--- src/rtl/regfile_wr_ctrl_pkg.sv ---
// Shared definitions for the register-file write-port controller.
package regfile_pkg;

    localparam int unsigned DATA_W   = 32;
    localparam int unsigned ADDR_W   = 5;
    localparam int unsigned LAST_REG = 31;

    // Grant vector bit positions used by the arbiter and the controller.
    localparam int unsigned GNT_ALU = 0;
    localparam int unsigned GNT_MEM = 1;

    typedef enum logic {
        INIT,
        RUN
    } wr_state_t;

    typedef enum logic {
        SRC_ALU,
        SRC_MEM
    } wr_src_t;

endpackage

--- src/rtl/regfile_wr_ctrl_if.sv ---
// Writeback request channels (ALU, MEM) and RegFile write-port drive.
interface regfile_wr_ctrl_if #(
    parameter int unsigned DATA_W = regfile_pkg::DATA_W,
    parameter int unsigned ADDR_W = regfile_pkg::ADDR_W
);

    // ALU writeback channel
    logic              AluValid;
    logic [ADDR_W-1:0] AluRd;
    logic [DATA_W-1:0] AluData;
    logic              AluReady;

    // Load writeback channel
    logic              MemValid;
    logic [ADDR_W-1:0] MemRd;
    logic [DATA_W-1:0] MemData;
    logic              MemReady;

    // RegFile write port and status
    logic [ADDR_W-1:0] RD;
    logic [DATA_W-1:0] WData;
    logic              RegWr;
    logic              InitDone;

    // Controller side
    modport slave (
        input  AluValid, AluRd, AluData,
        output AluReady,
        input  MemValid, MemRd, MemData,
        output MemReady,
        output RD, WData, RegWr, InitDone
    );

    // Writeback sources and register-file side
    modport master (
        output AluValid, AluRd, AluData,
        input  AluReady,
        output MemValid, MemRd, MemData,
        input  MemReady,
        input  RD, WData, RegWr, InitDone
    );

endinterface

--- src/rtl/regfile_wr_ctrl_rr_arb2.sv ---
// Combinational two-way round-robin arbiter; the last-grant state is kept
// by the caller.
module rr_arb2
    import regfile_pkg::*;
(
    input  logic       req_alu_i,
    input  logic       req_mem_i,
    input  wr_src_t    last_gnt_i,
    output logic [1:0] gnt_o
);

    // One-hot grant: a lone requester wins, a tie goes to the source not served last.
    always_comb begin
        gnt_o = '0;
        if (req_alu_i && req_mem_i) begin
            if (last_gnt_i == SRC_MEM) begin
                gnt_o[GNT_ALU] = 1'b1;
            end else begin
                gnt_o[GNT_MEM] = 1'b1;
            end
        end else if (req_alu_i) begin
            gnt_o[GNT_ALU] = 1'b1;
        end else if (req_mem_i) begin
            gnt_o[GNT_MEM] = 1'b1;
        end
    end

endmodule

--- src/rtl/regfile_wr_ctrl.sv ---
// Register-file write-port controller: clears r1..LAST_REG after reset, then
// arbitrates ALU and load writebacks onto the single registered write port.
module regfile_wr_ctrl #(
    parameter int unsigned DATA_W   = regfile_pkg::DATA_W,
    parameter int unsigned ADDR_W   = regfile_pkg::ADDR_W,
    parameter int unsigned LAST_REG = regfile_pkg::LAST_REG
) (
    input  logic               Clk,
    input  logic               Reset_n,
    regfile_wr_ctrl_if.slave   bus
);

    import regfile_pkg::*;

    wr_state_t         state_q, state_d;
    logic [ADDR_W-1:0] init_ptr_q, init_ptr_d;
    wr_src_t           last_gnt_q, last_gnt_d;
    logic [ADDR_W-1:0] rd_q, rd_d;
    logic [DATA_W-1:0] wdata_q, wdata_d;
    logic              regwr_q, regwr_d;

    logic [1:0]        gnt;
    logic              run;
    logic              alu_xfer;
    logic              mem_xfer;

    rr_arb2 u_arb (
        .req_alu_i  (bus.AluValid),
        .req_mem_i  (bus.MemValid),
        .last_gnt_i (last_gnt_q),
        .gnt_o      (gnt)
    );

    // Readys are only offered once the clearing sweep has finished.
    always_comb begin
        run      = (state_q == RUN);
        alu_xfer = run && gnt[GNT_ALU];
        mem_xfer = run && gnt[GNT_MEM];
    end

    assign bus.AluReady = alu_xfer;
    assign bus.MemReady = mem_xfer;
    assign bus.RD       = rd_q;
    assign bus.WData    = wdata_q;
    assign bus.RegWr    = regwr_q;
    assign bus.InitDone = run;

    // Next-state: sweep r1..LAST_REG with zeros, then register accepted writebacks.
    always_comb begin
        state_d    = state_q;
        init_ptr_d = init_ptr_q;
        last_gnt_d = last_gnt_q;
        rd_d       = rd_q;
        wdata_d    = wdata_q;
        regwr_d    = 1'b0;

        case (state_q)
            INIT: begin
                regwr_d = 1'b1;
                rd_d    = init_ptr_q;
                wdata_d = '0;
                if (init_ptr_q == ADDR_W'(LAST_REG)) begin
                    state_d = RUN;
                end else begin
                    init_ptr_d = init_ptr_q + ADDR_W'(1);
                end
            end
            RUN: begin
                if (alu_xfer) begin
                    rd_d       = bus.AluRd;
                    wdata_d    = bus.AluData;
                    regwr_d    = (bus.AluRd != '0);
                    last_gnt_d = SRC_ALU;
                end else if (mem_xfer) begin
                    rd_d       = bus.MemRd;
                    wdata_d    = bus.MemData;
                    regwr_d    = (bus.MemRd != '0);
                    last_gnt_d = SRC_MEM;
                end
            end
            default: begin
                state_d = INIT;
            end
        endcase
    end

    // State and write-port registers; reset favours ALU on the first tie.
    always_ff @(posedge Clk or negedge Reset_n) begin
        if (!Reset_n) begin
            state_q    <= INIT;
            init_ptr_q <= ADDR_W'(1);
            last_gnt_q <= SRC_MEM;
            rd_q       <= '0;
            wdata_q    <= '0;
            regwr_q    <= 1'b0;
        end else begin
            state_q    <= state_d;
            init_ptr_q <= init_ptr_d;
            last_gnt_q <= last_gnt_d;
            rd_q       <= rd_d;
            wdata_q    <= wdata_d;
            regwr_q    <= regwr_d;
        end
    end

endmodule

--- src/flat_wrapper.sv ---
// flat-port wrapper written by rule: the top's interface ports become plain ports
module regfile_wr_ctrl_flat import regfile_pkg::*;
#(
    parameter int unsigned DATA_W   = regfile_pkg::DATA_W,
    parameter int unsigned ADDR_W   = regfile_pkg::ADDR_W,
    parameter int unsigned LAST_REG = regfile_pkg::LAST_REG
)
  (Clk, Reset_n, bus_AluValid, bus_AluRd, bus_AluData, bus_AluReady, bus_MemValid, bus_MemRd, bus_MemData, bus_MemReady, bus_RD, bus_WData, bus_RegWr, bus_InitDone);
  regfile_wr_ctrl_if #(.DATA_W(DATA_W), .ADDR_W(ADDR_W)) bus_i ();
  input  logic Clk;
  input  logic Reset_n;
  input wire logic [$bits(bus_i.AluValid)-1:0] bus_AluValid;
  input wire logic [$bits(bus_i.AluRd)-1:0] bus_AluRd;
  input wire logic [$bits(bus_i.AluData)-1:0] bus_AluData;
  output wire logic [$bits(bus_i.AluReady)-1:0] bus_AluReady;
  input wire logic [$bits(bus_i.MemValid)-1:0] bus_MemValid;
  input wire logic [$bits(bus_i.MemRd)-1:0] bus_MemRd;
  input wire logic [$bits(bus_i.MemData)-1:0] bus_MemData;
  output wire logic [$bits(bus_i.MemReady)-1:0] bus_MemReady;
  output wire logic [$bits(bus_i.RD)-1:0] bus_RD;
  output wire logic [$bits(bus_i.WData)-1:0] bus_WData;
  output wire logic [$bits(bus_i.RegWr)-1:0] bus_RegWr;
  output wire logic [$bits(bus_i.InitDone)-1:0] bus_InitDone;
  assign bus_i.AluValid = bus_AluValid;
  assign bus_i.AluRd = bus_AluRd;
  assign bus_i.AluData = bus_AluData;
  assign bus_AluReady = bus_i.AluReady;
  assign bus_i.MemValid = bus_MemValid;
  assign bus_i.MemRd = bus_MemRd;
  assign bus_i.MemData = bus_MemData;
  assign bus_MemReady = bus_i.MemReady;
  assign bus_RD = bus_i.RD;
  assign bus_WData = bus_i.WData;
  assign bus_RegWr = bus_i.RegWr;
  assign bus_InitDone = bus_i.InitDone;
  regfile_wr_ctrl #(.DATA_W(DATA_W), .ADDR_W(ADDR_W), .LAST_REG(LAST_REG)) u_core (.Clk(Clk), .Reset_n(Reset_n), .bus(bus_i));
endmodule
--- config.mk ---
export PLATFORM = ihp-sg13g2
export DESIGN_NAME = regfile_wr_ctrl_flat
export DESIGN_NICKNAME = d
export VERILOG_FILES = /design/src/rtl/regfile_wr_ctrl_pkg.sv /design/src/rtl/regfile_wr_ctrl_if.sv /design/src/rtl/regfile_wr_ctrl_rr_arb2.sv /design/src/rtl/regfile_wr_ctrl.sv /design/src/flat_wrapper.sv
export SDC_FILE = /design/constraint.sdc
export NUM_CORES = 1
export LEC_CHECK = 0
export ABC_AREA = 0
export BUFFER_PORTS_ARGS = -buffer_cell sg13g2_buf_2
export CAP_MARGIN = 10
export CELL_PAD_IN_SITES_DETAIL_PLACEMENT = 0
export CELL_PAD_IN_SITES_GLOBAL_PLACEMENT = 1
export CORE_UTILIZATION = 39
export CTS_CLUSTER_DIAMETER = 150
export DETAILED_ROUTE_END_ITERATION = 7
export PLACE_DENSITY_LB_ADDON = 0.08
export SLEW_MARGIN = 20
export SYNTH_ARGS = -nofsm -noshare
export SYNTH_HDL_FRONTEND = slang
export SYNTH_SLANG_ARGS = --single-unit
--- constraint.sdc ---
create_clock -name Clk -period 1.15 [get_ports Clk]
set_clock_uncertainty 0.1 [all_clocks]
set_input_delay 0.1725 -clock Clk [delete_from_list [all_inputs] [get_ports Clk]]
set_output_delay 0.1725 -clock Clk [all_outputs]
set_load 0.01 [all_outputs]
* Word level (Yosys, flattened, before mapping)
Cells that the tools add are included.
Storage, ports and cells: register bits after elaboration 45, bits of input ports 78, logic and storage cells 38
Operators by class: reduce and logical (&&, ||, !) cells 8, bitwise logic cells 2, equality and inequality tests 2, add/sub/neg operators 1, muxes and demuxes 19
Operators with widths (number):
- $mux W32 | 2
- $pmux W32 S2 | 1
- $mux W1 | 11
- $mux W5 | 2
- $pmux W5 S2 | 1
- $reduce_bool A5 Y1 | 2
- $add A5 B1 Y5 const B | 1
- $eq A5 B5 Y1 const B | 1
- $reduce_and A2 Y1 | 2
- $logic_and A1 B1 Y1 | 3
- $ne A3 B3 Y1 const B | 1
- $mux W2 | 1
- $not A1 Y1 | 2
- $pmux W1 S2 | 1
- $reduce_bool A2 Y1 | 1

* Depth between registers and ports, before layout
Gate-level depths: netlist of run 1.
word-level depth 7, mapped depth 7, depth with buffers taken out 4

* Hierarchy
A second synthesis of run 1 with hierarchy kept.
Unflattened totals: cells, all modules 239, area total of the unflattened synthesis 4461.6 sq um
Modules (own cells, without submodules):
- regfile_wr_ctrl | area each 4429.0 sq um, times used 1, seq. area each 2204.5 sq um, cells each 235
- rr_arb2 | area each 32.7 sq um, times used 1, seq. area each 0.0 sq um, cells each 4

* Worst setup path before layout of run 1
OpenSTA, ideal clock, no wires.
path kind register to register, start point reg u_core.state_q (netlist: u_core.bus.InitDone), end point reg u_core.wdata_q[13] (netlist: u_core.bus.WData[13]), stages on the path, launching flop included 7, clock period less this slack 1111 ps, slack 39 ps, path buffers 3, required time 928 ps, library setup time 122 ps, data arrival time 889 ps, cell sequence dfrbpq_1 buf_8 inv_1 nor3_1 buf_8 buf_4 mux2_1
Between the ends: cells in the longest elaborated chain, start to end 3
RTL lines:
- from (decl) | line regfile_wr_ctrl.sv:15 | wr_state_t state_q, state_d;
- from (signal assigned) | line regfile_wr_ctrl.sv:97 | state_q <= state_d;
- $logic_and A1 B1 Y1 | line regfile_wr_ctrl.sv:37 | alu_xfer = run && gnt[GNT_ALU];
- $mux W32 | line regfile_wr_ctrl.sv:69 | if (alu_xfer) begin
- $pmux W32 S2 | line regfile_wr_ctrl.sv:57 | case (state_q)
- to (signal assigned) | line regfile_wr_ctrl.sv:101 | wdata_q <= wdata_d;
- to (decl) | line regfile_wr_ctrl.sv:19 | logic [DATA_W-1:0] wdata_q, wdata_d;
Several ways; a longest one is shown, not always the timed one. A chain may end at the register's enable or synchronous reset.

* Worst setup path after layout of run 1
start point reg u_core.last_gnt_q, end point out bus_MemReady
Between the ends: cells in the longest elaborated chain, start to end 3
RTL lines:
- from (decl) | line regfile_wr_ctrl.sv:17 | wr_src_t last_gnt_q, last_gnt_d;
- from (signal assigned) | line regfile_wr_ctrl.sv:99 | last_gnt_q <= last_gnt_d;
- $mux W1 | line regfile_wr_ctrl_rr_arb2.sv:16 | if (last_gnt_i == SRC_MEM) begin
- $mux W2 | line regfile_wr_ctrl_rr_arb2.sv:15 | if (req_alu_i && req_mem_i) begin
- $logic_and A1 B1 Y1 | line regfile_wr_ctrl.sv:38 | mem_xfer = run && gnt[GNT_MEM];
- to (decl) | line flat_wrapper.sv:19 | output wire logic [$bits(bus_i.MemReady)-1:0] bus_MemReady;
Every way passes these cells.

==> results.txt, run 1 <==
STA classifies the critical path endpoint as a primary output. The number of DRC markers in iteration 0 came out at a little under 70. The max-slew violation count came out at 0. The library cell used most frequently in the layout, excluding fill and tap cells, is sg13g2_buf_2. The die footprint came out at approximately 21000 um^2. The number of max-fanout violations in the final report is 0. The count of buffers added on input and output ports is about 120. The initial antenna violation count is 0. From synthesis to final layout, the design area changed by 30.34%.

The CTS root buffer is sg13g2_buf_4. Derived from the worst setup path, the maximum achievable clock frequency is 915.6 MHz. The kind of cell with the highest combined delay along the critical path is simple AND/OR/NAND/NOR gates. The final-report setup violation count came out at 0. The post-synthesis cell type count is 29. In this run the most critical hold path is launched from bus_AluData[7]. Together, buffers and inverters on the worst path number 1. In this run the standard cell core region covers roughly 11000 um^2. The count of maximum capacitance violations came out at 0. Synthesis inferred 45 register bits. Dividing the detail-routed wire length by the instance count gives about 28 um.

The mean area per synthesized cell came out at ~21 um^2. The layout cell share with drive strength beyond 1 came out at about two fifths. The final total power came out at 3.608 mW. At the worst endpoint, the arrival time is 0.82 ns. The number of standard-cell rows in the floorplan came out at 28.

Setup repair after global routing could not meet its margin everywhere. Summed over all layers, the routed wires come to roughly 10 mm. Dividing the final minimum period by the clock period gives 94.97%. The tightest min-delay check is of the input pin to register type.

Ranked by total cell area, the synthesized netlist is headed by sg13g2_dfrbpq_1, sg13g2_mux2_1, sg13g2_and2_1, sg13g2_buf_8, sg13g2_buf_16. The number of buffers created by CTS came out at 9. The pin count of the biggest net entering global routing is 9.

The start point of the critical path is u_core.last_gnt_q. The buffer levels on the longest clock path came out at 2. By startpoint and endpoint, the worst setup path is classified as register to primary output.

The post-detailed-route DRC marker count came out at 0. The static leakage power came out at about 380 nW. In this run the count of I/O pins placed on the die edge is roughly 120. The worst stage delay on the critical path came out at between 0.2 and 0.25 ns. The power density over cell area is roughly 600 nW/um^2. After routing the design area is 6002 um^2. The CTS tree is built. The first detailed-routing pass took 4 iterations. Across all layers, the routed design uses just over 2000 vias.

The filler cells instantiated in the layout total 670. The total cell area at the placement stage came out at 5781 um^2. The global-route congestion overflow total came out at 0.

The clock-pin slew reported for the worst setup and hold paths after clock tree synthesis is 0.04 ns. The well-tap cell count is 0. The standard cell with the maximum stage delay on the critical path is sg13g2_dfrbpq_2. Measured along the y axis, the die boundary spans ~140 um. The number of global-route vias before repair came out at 2241. STA puts the critical path data required time at between 0.8 and 0.9 ns. The share of Yosys cell area claimed by the top area cell type is 47.87%. The highest net fanout along the worst path came out at 4. For this run, the number of Yosys warnings is 1. The slew of the pin with the lowest slew margin came out at approximately 0.22 ns. The post-layout minimum cycle time is 1.092 ns. The sequential-to-total area share from yosys stat came out at 47.87%. IR analysis of the VDD net gives a maximum drop of between 5 and 6 mV.

The number of nets produced by synthesis is 296. The count of endpoints failing hold in the final timing report was 0. The flow ran to the end, and the final reports show no timing, DRC or antenna violations.

The residual antenna-violating net count after detailed routing came out at 0. sg13g2_dfrbpq_1 takes more of the synthesized area than any other cell. The effective utilization at floorplan is 40.29%. The startpoint identified for the worst register-to-register timing path is u_core.bus.InitDone. The width of the die is between 100 and 150 um. The clock sink total is 45.

The detailed-route vias per instance is about 5.4. The first global-routing pass estimated around 15 mm of wire. The clock latency on the worst-skew pair is 0.23 ns. The type of origin of the critical path is a register. The number of nets at the end of the flow came out at 451. The global-route total usage across every layer is between 6 and 7%. Walking the worst path, the cells encountered are nand2b_1 -> and2_2 -> and2_1 -> buf_2. The repair_antennas step left the layout with diodes totalling 0.

In this run the number of H-tree levels came out at 3. The post-synthesis cell count came out at between 200 and 250. Headroom to the max-slew limit came out at approximately nine tenths.

The half-perimeter wire length of the detailed placement result came out at ~8.7 mm. The placer's final routability congestion estimate is about 0.55. Leaving out fill and tap cells, the most frequent cells in the layout are sg13g2_buf_2, sg13g2_mux2_1, sg13g2_dfrbpq_1. The mapped cell area is ~4600 um^2.
## per-stage QoR
step / TNS (ns) / util (%) / hold slack (ns) / setup WS (ns) / cells
final: 0 / 52.51 / 0.05430 / 0.05783 / 374
after global routing: -0.06795 / 52.51 / 0.04322 / -0.01700 / 374
after CTS: 0 / 51.97 / 0.04357 / 0.005697 / 369
after detailed placement: -0.03742 / 50.57 / 0.1988 / -0.01583 / 357
after global placement: -0.3906 / 50.57 / 0.2047 / -0.04553 / 357
after floorplan: 0 / - / 0.1695 / 0.03948 / 218
## worst paths after layout
kind / to / slack, ns / cells past startpoint
max in group asynchronous: u_core.bus.WData[13] / 0.57 / 3
worst max register to register: u_core.bus.WData[8] / 0.07 / 6
worst min-delay path: u_core.bus.WData[7] / 0.05 / 3
min in group asynchronous: u_core.init_ptr_q[0] / 0.18 / 2
worst max-delay path: bus_MemReady / 0.06 / 4
worst min register to register: u_core.last_gnt_q / 0.22 / 1
## report_power, final
| group | internal [mW] | switching [mW] |
|---|---|---|
| Sequential | 2.25 | 0.0540 |
| Combinational | 0.410 | 0.249 |
| Clock | 0.296 | 0.346 |
| Total | 2.96 | 0.649 |
## state kept, by name, summed over array words and instances, names as in the netlist
name                 cells
u_core.bus.WData        32
u_core.init_ptr_q        5
u_core.bus.RD            5
u_core.bus.RegWr         1
u_core.last_gnt_q        1
u_core.bus.InitDone      1
## routing by layer
layer	global-route usage [%]	routed length [um]	part of all wire [%]	vias to the layer above
Metal2	15.97	5503	53	903
Metal5	0	0	0	-
Metal4	0	41	0.40	0
Metal3	11.36	4774	46	13
Metal1	-	-	-	1109
## final cells by class
type / instances / area (um^2) / share of cell area, %
clock buffer: 9 / 130.6 / 2.177
clock inverter: 3 / 16.33 / 0.2721
multi-input combinational: 153 / 2038 / 33.95
timing repair buffer: 160 / 1588 / 26.45
sequential: 45 / 2208 / 36.79
inverter: 4 / 21.77 / 0.3628
## cell families after synthesis
| group | count (synthesis) | share of synthesized area, % |
|---|---|---|
| and+or+nand+nor | 64 | 12.69 |
| AOI/OAI and AO/OA | 26 | 6.381 |
| DFF | 45 | 47.87 |
| muxes | 63 | 24.90 |
| buffers and inverters | 20 | 8.156 |
## Yosys cell counts
cell                  count
sg13g2_nor2b_2            1
sg13g2_buf_8              6
sg13g2_and2_1            36
sg13g2_buf_16             3
sg13g2_nand2_2            1
sg13g2_nand3b_1           1
sg13g2_a221oi_1           6
sg13g2_a21oi_1            4
sg13g2_buf_4              2
sg13g2_nor2_1            10
sg13g2_a22oi_1            2
sg13g2_nand2_1            5
sg13g2_mux2_2             2
sg13g2_nand2b_1           1
sg13g2_a21o_1             6
sg13g2_inv_1              4
sg13g2_nor2b_1            2
sg13g2_mux2_1            61
sg13g2_dlygate4sd2_1      1
sg13g2_and4_1             1
sg13g2_nand4_1            1
sg13g2_buf_2              2
sg13g2_dfrbpq_1          45
sg13g2_and3_1             1
sg13g2_nor3_1             1
sg13g2_o21ai_1            8
sg13g2_nand3_1            1
sg13g2_or4_1              2
sg13g2_buf_1              2
## worst reg2reg max path: cells and delay by family, from the launching register on
kind,cells,stage delay [ns]
and+or+nand+nor,2,0.17
muxes,2,0.28
DFF,1,0.23
buffers and inverters,2,0.20
## repair_timing
item | 4_1_cts | 5_1_grt
gates resized for setup | 5 | 5
endpoints found under the hold margin | 0 | 0
hold buffers | 0 | 0
setup buffers | 1 | 5
gates cloned | 0 | 0
endpoints found under the setup margin | 17 | 29
pin swaps | 0 | 0
No activity file was read; power rests on OpenSTA's default activity.
==> run 2, diff against run 1 <==
Settings changed: CORE_UTILIZATION 39 to 40, CTS_BUF_LIST set to sg13g2_buf_4 sg13g2_buf_8, SKIP_LAST_GASP set to 1.
==> run 2 against run 1 <==
Utilization rose by 1.2 points. Via count fell by 2.8%. Critical endpoint is now u_core.bus.WData[9]. Die area fell by 1.9%. Clock power fell by 1%. Sequential power barely moved. Combinational power rose by 2%. Routed wire length fell by 2.8%. Clock-buffer cell count did not move.
==> results.txt, run 2 (synthesis results as in run 1) <==
The tightest min-delay check is of the input pin to async pin type. Entering global routing, the biggest net connects 9 pins. The cell-internal power came out at slightly below 3 mW. The clock net in this run drives a total of 45 sinks. The register-to-register setup slack is 0.05 ns.

Clock-pin slew was measured on the worst setup and hold paths at ~0.05 ns. The CTS tree is built. Setup repair after global routing could not meet its margin everywhere. The global-route congestion overflow total is 0. The static leakage power came out at about 370 nW. The total cell area at the placement stage came out at between 5000 and 6000 um^2. The non-filler instance count after layout came out at 374. The count of maximum capacitance violations is 0. For this block, the initial DRC count from the detailed router was 72.

The path type of the worst setup path is register to register. Of the total power, the share spent switching nets is between 10% and 20%. The first-pass GRT wire length is 14.81 mm. The core region area is between 10000 and 15000 um^2. The highest net fanout along the worst path is 6.

The initial antenna violation count came out at 0. Sequential cells burn 63.8% of the power. The worst max-slew margin expressed relative to the limit came out at 90.63%. The CTS root buffer is sg13g2_buf_4.

The number of buffers created by CTS came out at 9. The critical path goes through nand2_2 -> nor2b_2 -> buf_8 -> buf_1 -> buf_8 -> mux2_2 -> mux2_1. The achievable clock frequency is approximately 910 MHz. The worst flop-to-flop path startpoint is u_core.last_gnt_q. Leaving out fill and tap cells, the most frequent cell in the layout is sg13g2_buf_2. The number of buffer cells added on primary ports is ~120. The run finished with clean final reports. The max-slew violation count is 0. The repair_antennas step left the layout with diodes totalling 0. The capture instance of the worst register-to-register path is u_core.bus.WData[9]. The aggregate negative setup slack came out at 0 ns.

In the layout the commonest cells are sg13g2_buf_2, sg13g2_mux2_1, sg13g2_dfrbpq_1. The count of placed standard cells including taps came out at between 300 and 400. The layout cell share with drive strength beyond 1 is 41.98%. The standard cell with the maximum stage delay on the critical path is sg13g2_dfrbpq_2. The global-route total usage across every layer is around 6.7%.

The total detailed-routing wirelength came out at between 10 and 15 mm. The power density over cell area came out at around 600 nW/um^2. The number of standard-cell rows in the floorplan is 28. For this run, the slowest stage of the critical path takes ~0.21 ns. The die covers a little over 20000 um^2. The buffer levels on the longest clock path is 2.

The number of nets at the end of the flow came out at 451. The total iterations of the first detailed-routing run came out at 4. The count of endpoints failing hold in the final timing report is 0. The post-layout minimum cycle time is between 1 and 1.5 ns.

The slew of the pin with the lowest slew margin is between 0.2 and 0.25 ns. The well-tap cell count is 0. The initial utilization of the core area, before any placement, comes to between 40 and 50%. STA classifies the critical path endpoint as a register. The number of global-route vias before repair came out at ~2200.

The post-placement setup slack came out at approximately 0.043 ns. The cell that appears most often on the critical path is sg13g2_buf_8. Setup slack on the critical path of the routed design comes to between 0.04 and 0.05 ns.

The routed length on Metal2 came out at between 5 and 6 mm. The cts-stage hold buffer count is 0. The half-perimeter wire length of the detailed placement result is 8.485 mm. The part of the cycle the worst path needs came out at between 90% and 100%.

After routing the design area is roughly 6000 um^2. The endpoint arrival time on the critical path is 1.11 ns. The via count is 1968. The average detailed-routed wire length per instance came out at 26.81 um.

For the worst setup path, the data required time is 1.16 ns. Per report_power, the clock group accounts for around 18% of the total. The number of cells traversed by the worst register-to-register path is 7. After detailed routing, the Metal4 layer carries between 30 and 40 um of wire.

The number of max-fanout violations in the final report came to 0. For the worst-skew pair, the clock arrives at the later sink with an insertion delay of ~0.23 ns. Overall power consumption after layout is estimated at ~3.6 mW. The type of origin of the critical path is a register. The placer's final routability congestion estimate came out at around 0.55. The worst vdd rail ir drop is 6.945 mV. The width of the die is 142.3 um. The residual antenna-violating net count after detailed routing is 0. Grouping stages by cell kind, the critical path spends the most delay in multiplexers.

The switching power came out at between 0.6 and 0.7 mW. The boundary pin count is between 100 and 150. The detailed-route vias per instance came out at 5.262. The post-synthesis to final-layout area growth is 31.44%.

The overall die height came out at ~140 um. The total number of H-tree levels is 3. The final-report setup violation count is 0. The number of buffer and inverter instances along the worst setup path is 3. The sum of Metal3 wire segment lengths after detailed routing is between 4 and 5 mm. The register with the most flip-flops in the layout has 32 of them. The part of the power in combinational logic came out at 18.6%. The post-detailed-route DRC marker count came out at 0.
## run 2: changes by cell type in the layout (fill, tap and decap cells not counted)
cell / change
sg13g2_buf_2: -2
sg13g2_buf_4: +1
sg13g2_nand2b_2: +1
sg13g2_nor3_1: +1
sg13g2_buf_1: -2
sg13g2_buf_8: +3
sg13g2_nor3_2: -1
sg13g2_nand2b_1: -1
## run 2: power groups by stage
| stage | sequential [mW] | clock [mW] | combinational (mW) |
|---|---|---|---|
| 2_1_floorplan | 2.35 | 0 | 0.333 |
| 3_3_place_gp | 2.33 | 0 | 0.648 |
| 3_5_place_dp | 2.33 | 0 | 0.655 |
| 4_1_cts | 2.31 | 0.660 | 0.656 |
| 5_1_grt | 2.32 | 0.725 | 0.727 |
| 6_report | 2.31 | 0.635 | 0.673 |
## run 2: metrics by stage
| stage | hold WS (ns) | util, % |
|---|---|---|
| after floorplan | 0.1695 | - |
| after global placement | 0.2007 | 51.01 |
| after detailed placement | 0.2016 | 51.01 |
| after CTS | 0.01750 | 52.46 |
| after global routing | 0.004736 | 53.67 |
| final | 0.02936 | 53.67 |
## run 2: worst max path at each step
stage | cells after the start | startpoint | end | slack, ns
final | 7 | u_core.last_gnt_q | u_core.bus.WData[9] | 0.05
after global routing | 4 | u_core.last_gnt_q | bus_MemReady | -0.01
after CTS | 5 | u_core.last_gnt_q | bus_AluReady | 0.004
after detailed placement | 7 | bus_MemValid | u_core.bus.WData[11] | 0.04
after global placement | 5 | u_core.bus.InitDone | u_core.bus.WData[29] | 0.05
after floorplan | 6 | u_core.bus.InitDone | u_core.bus.WData[13] | 0.04
## run 2: area by class of cell
type / instances / area, um^2
fillers: 661 / 5225
flip-flops and latches: 45 / 2208
multi-input cells: 153 / 2036
repair buffers: 160 / 1640
clock buffers: 9 / 130.6
inverters: 4 / 21.77
clock inverters: 3 / 16.33
## run 2: per-layer routing
metal,track usage [%],share of wire [%]
Metal3,10.29,42
Metal5,0,0
Metal4,0,0.36
Metal2,17.48,57
## run 2: repair_timing
item / CTS / global route
pin swaps: 0 / 1
setup endpoints to repair: 2 / 8
setup buffers: 0 / 7
gates resized for setup: 6 / 10
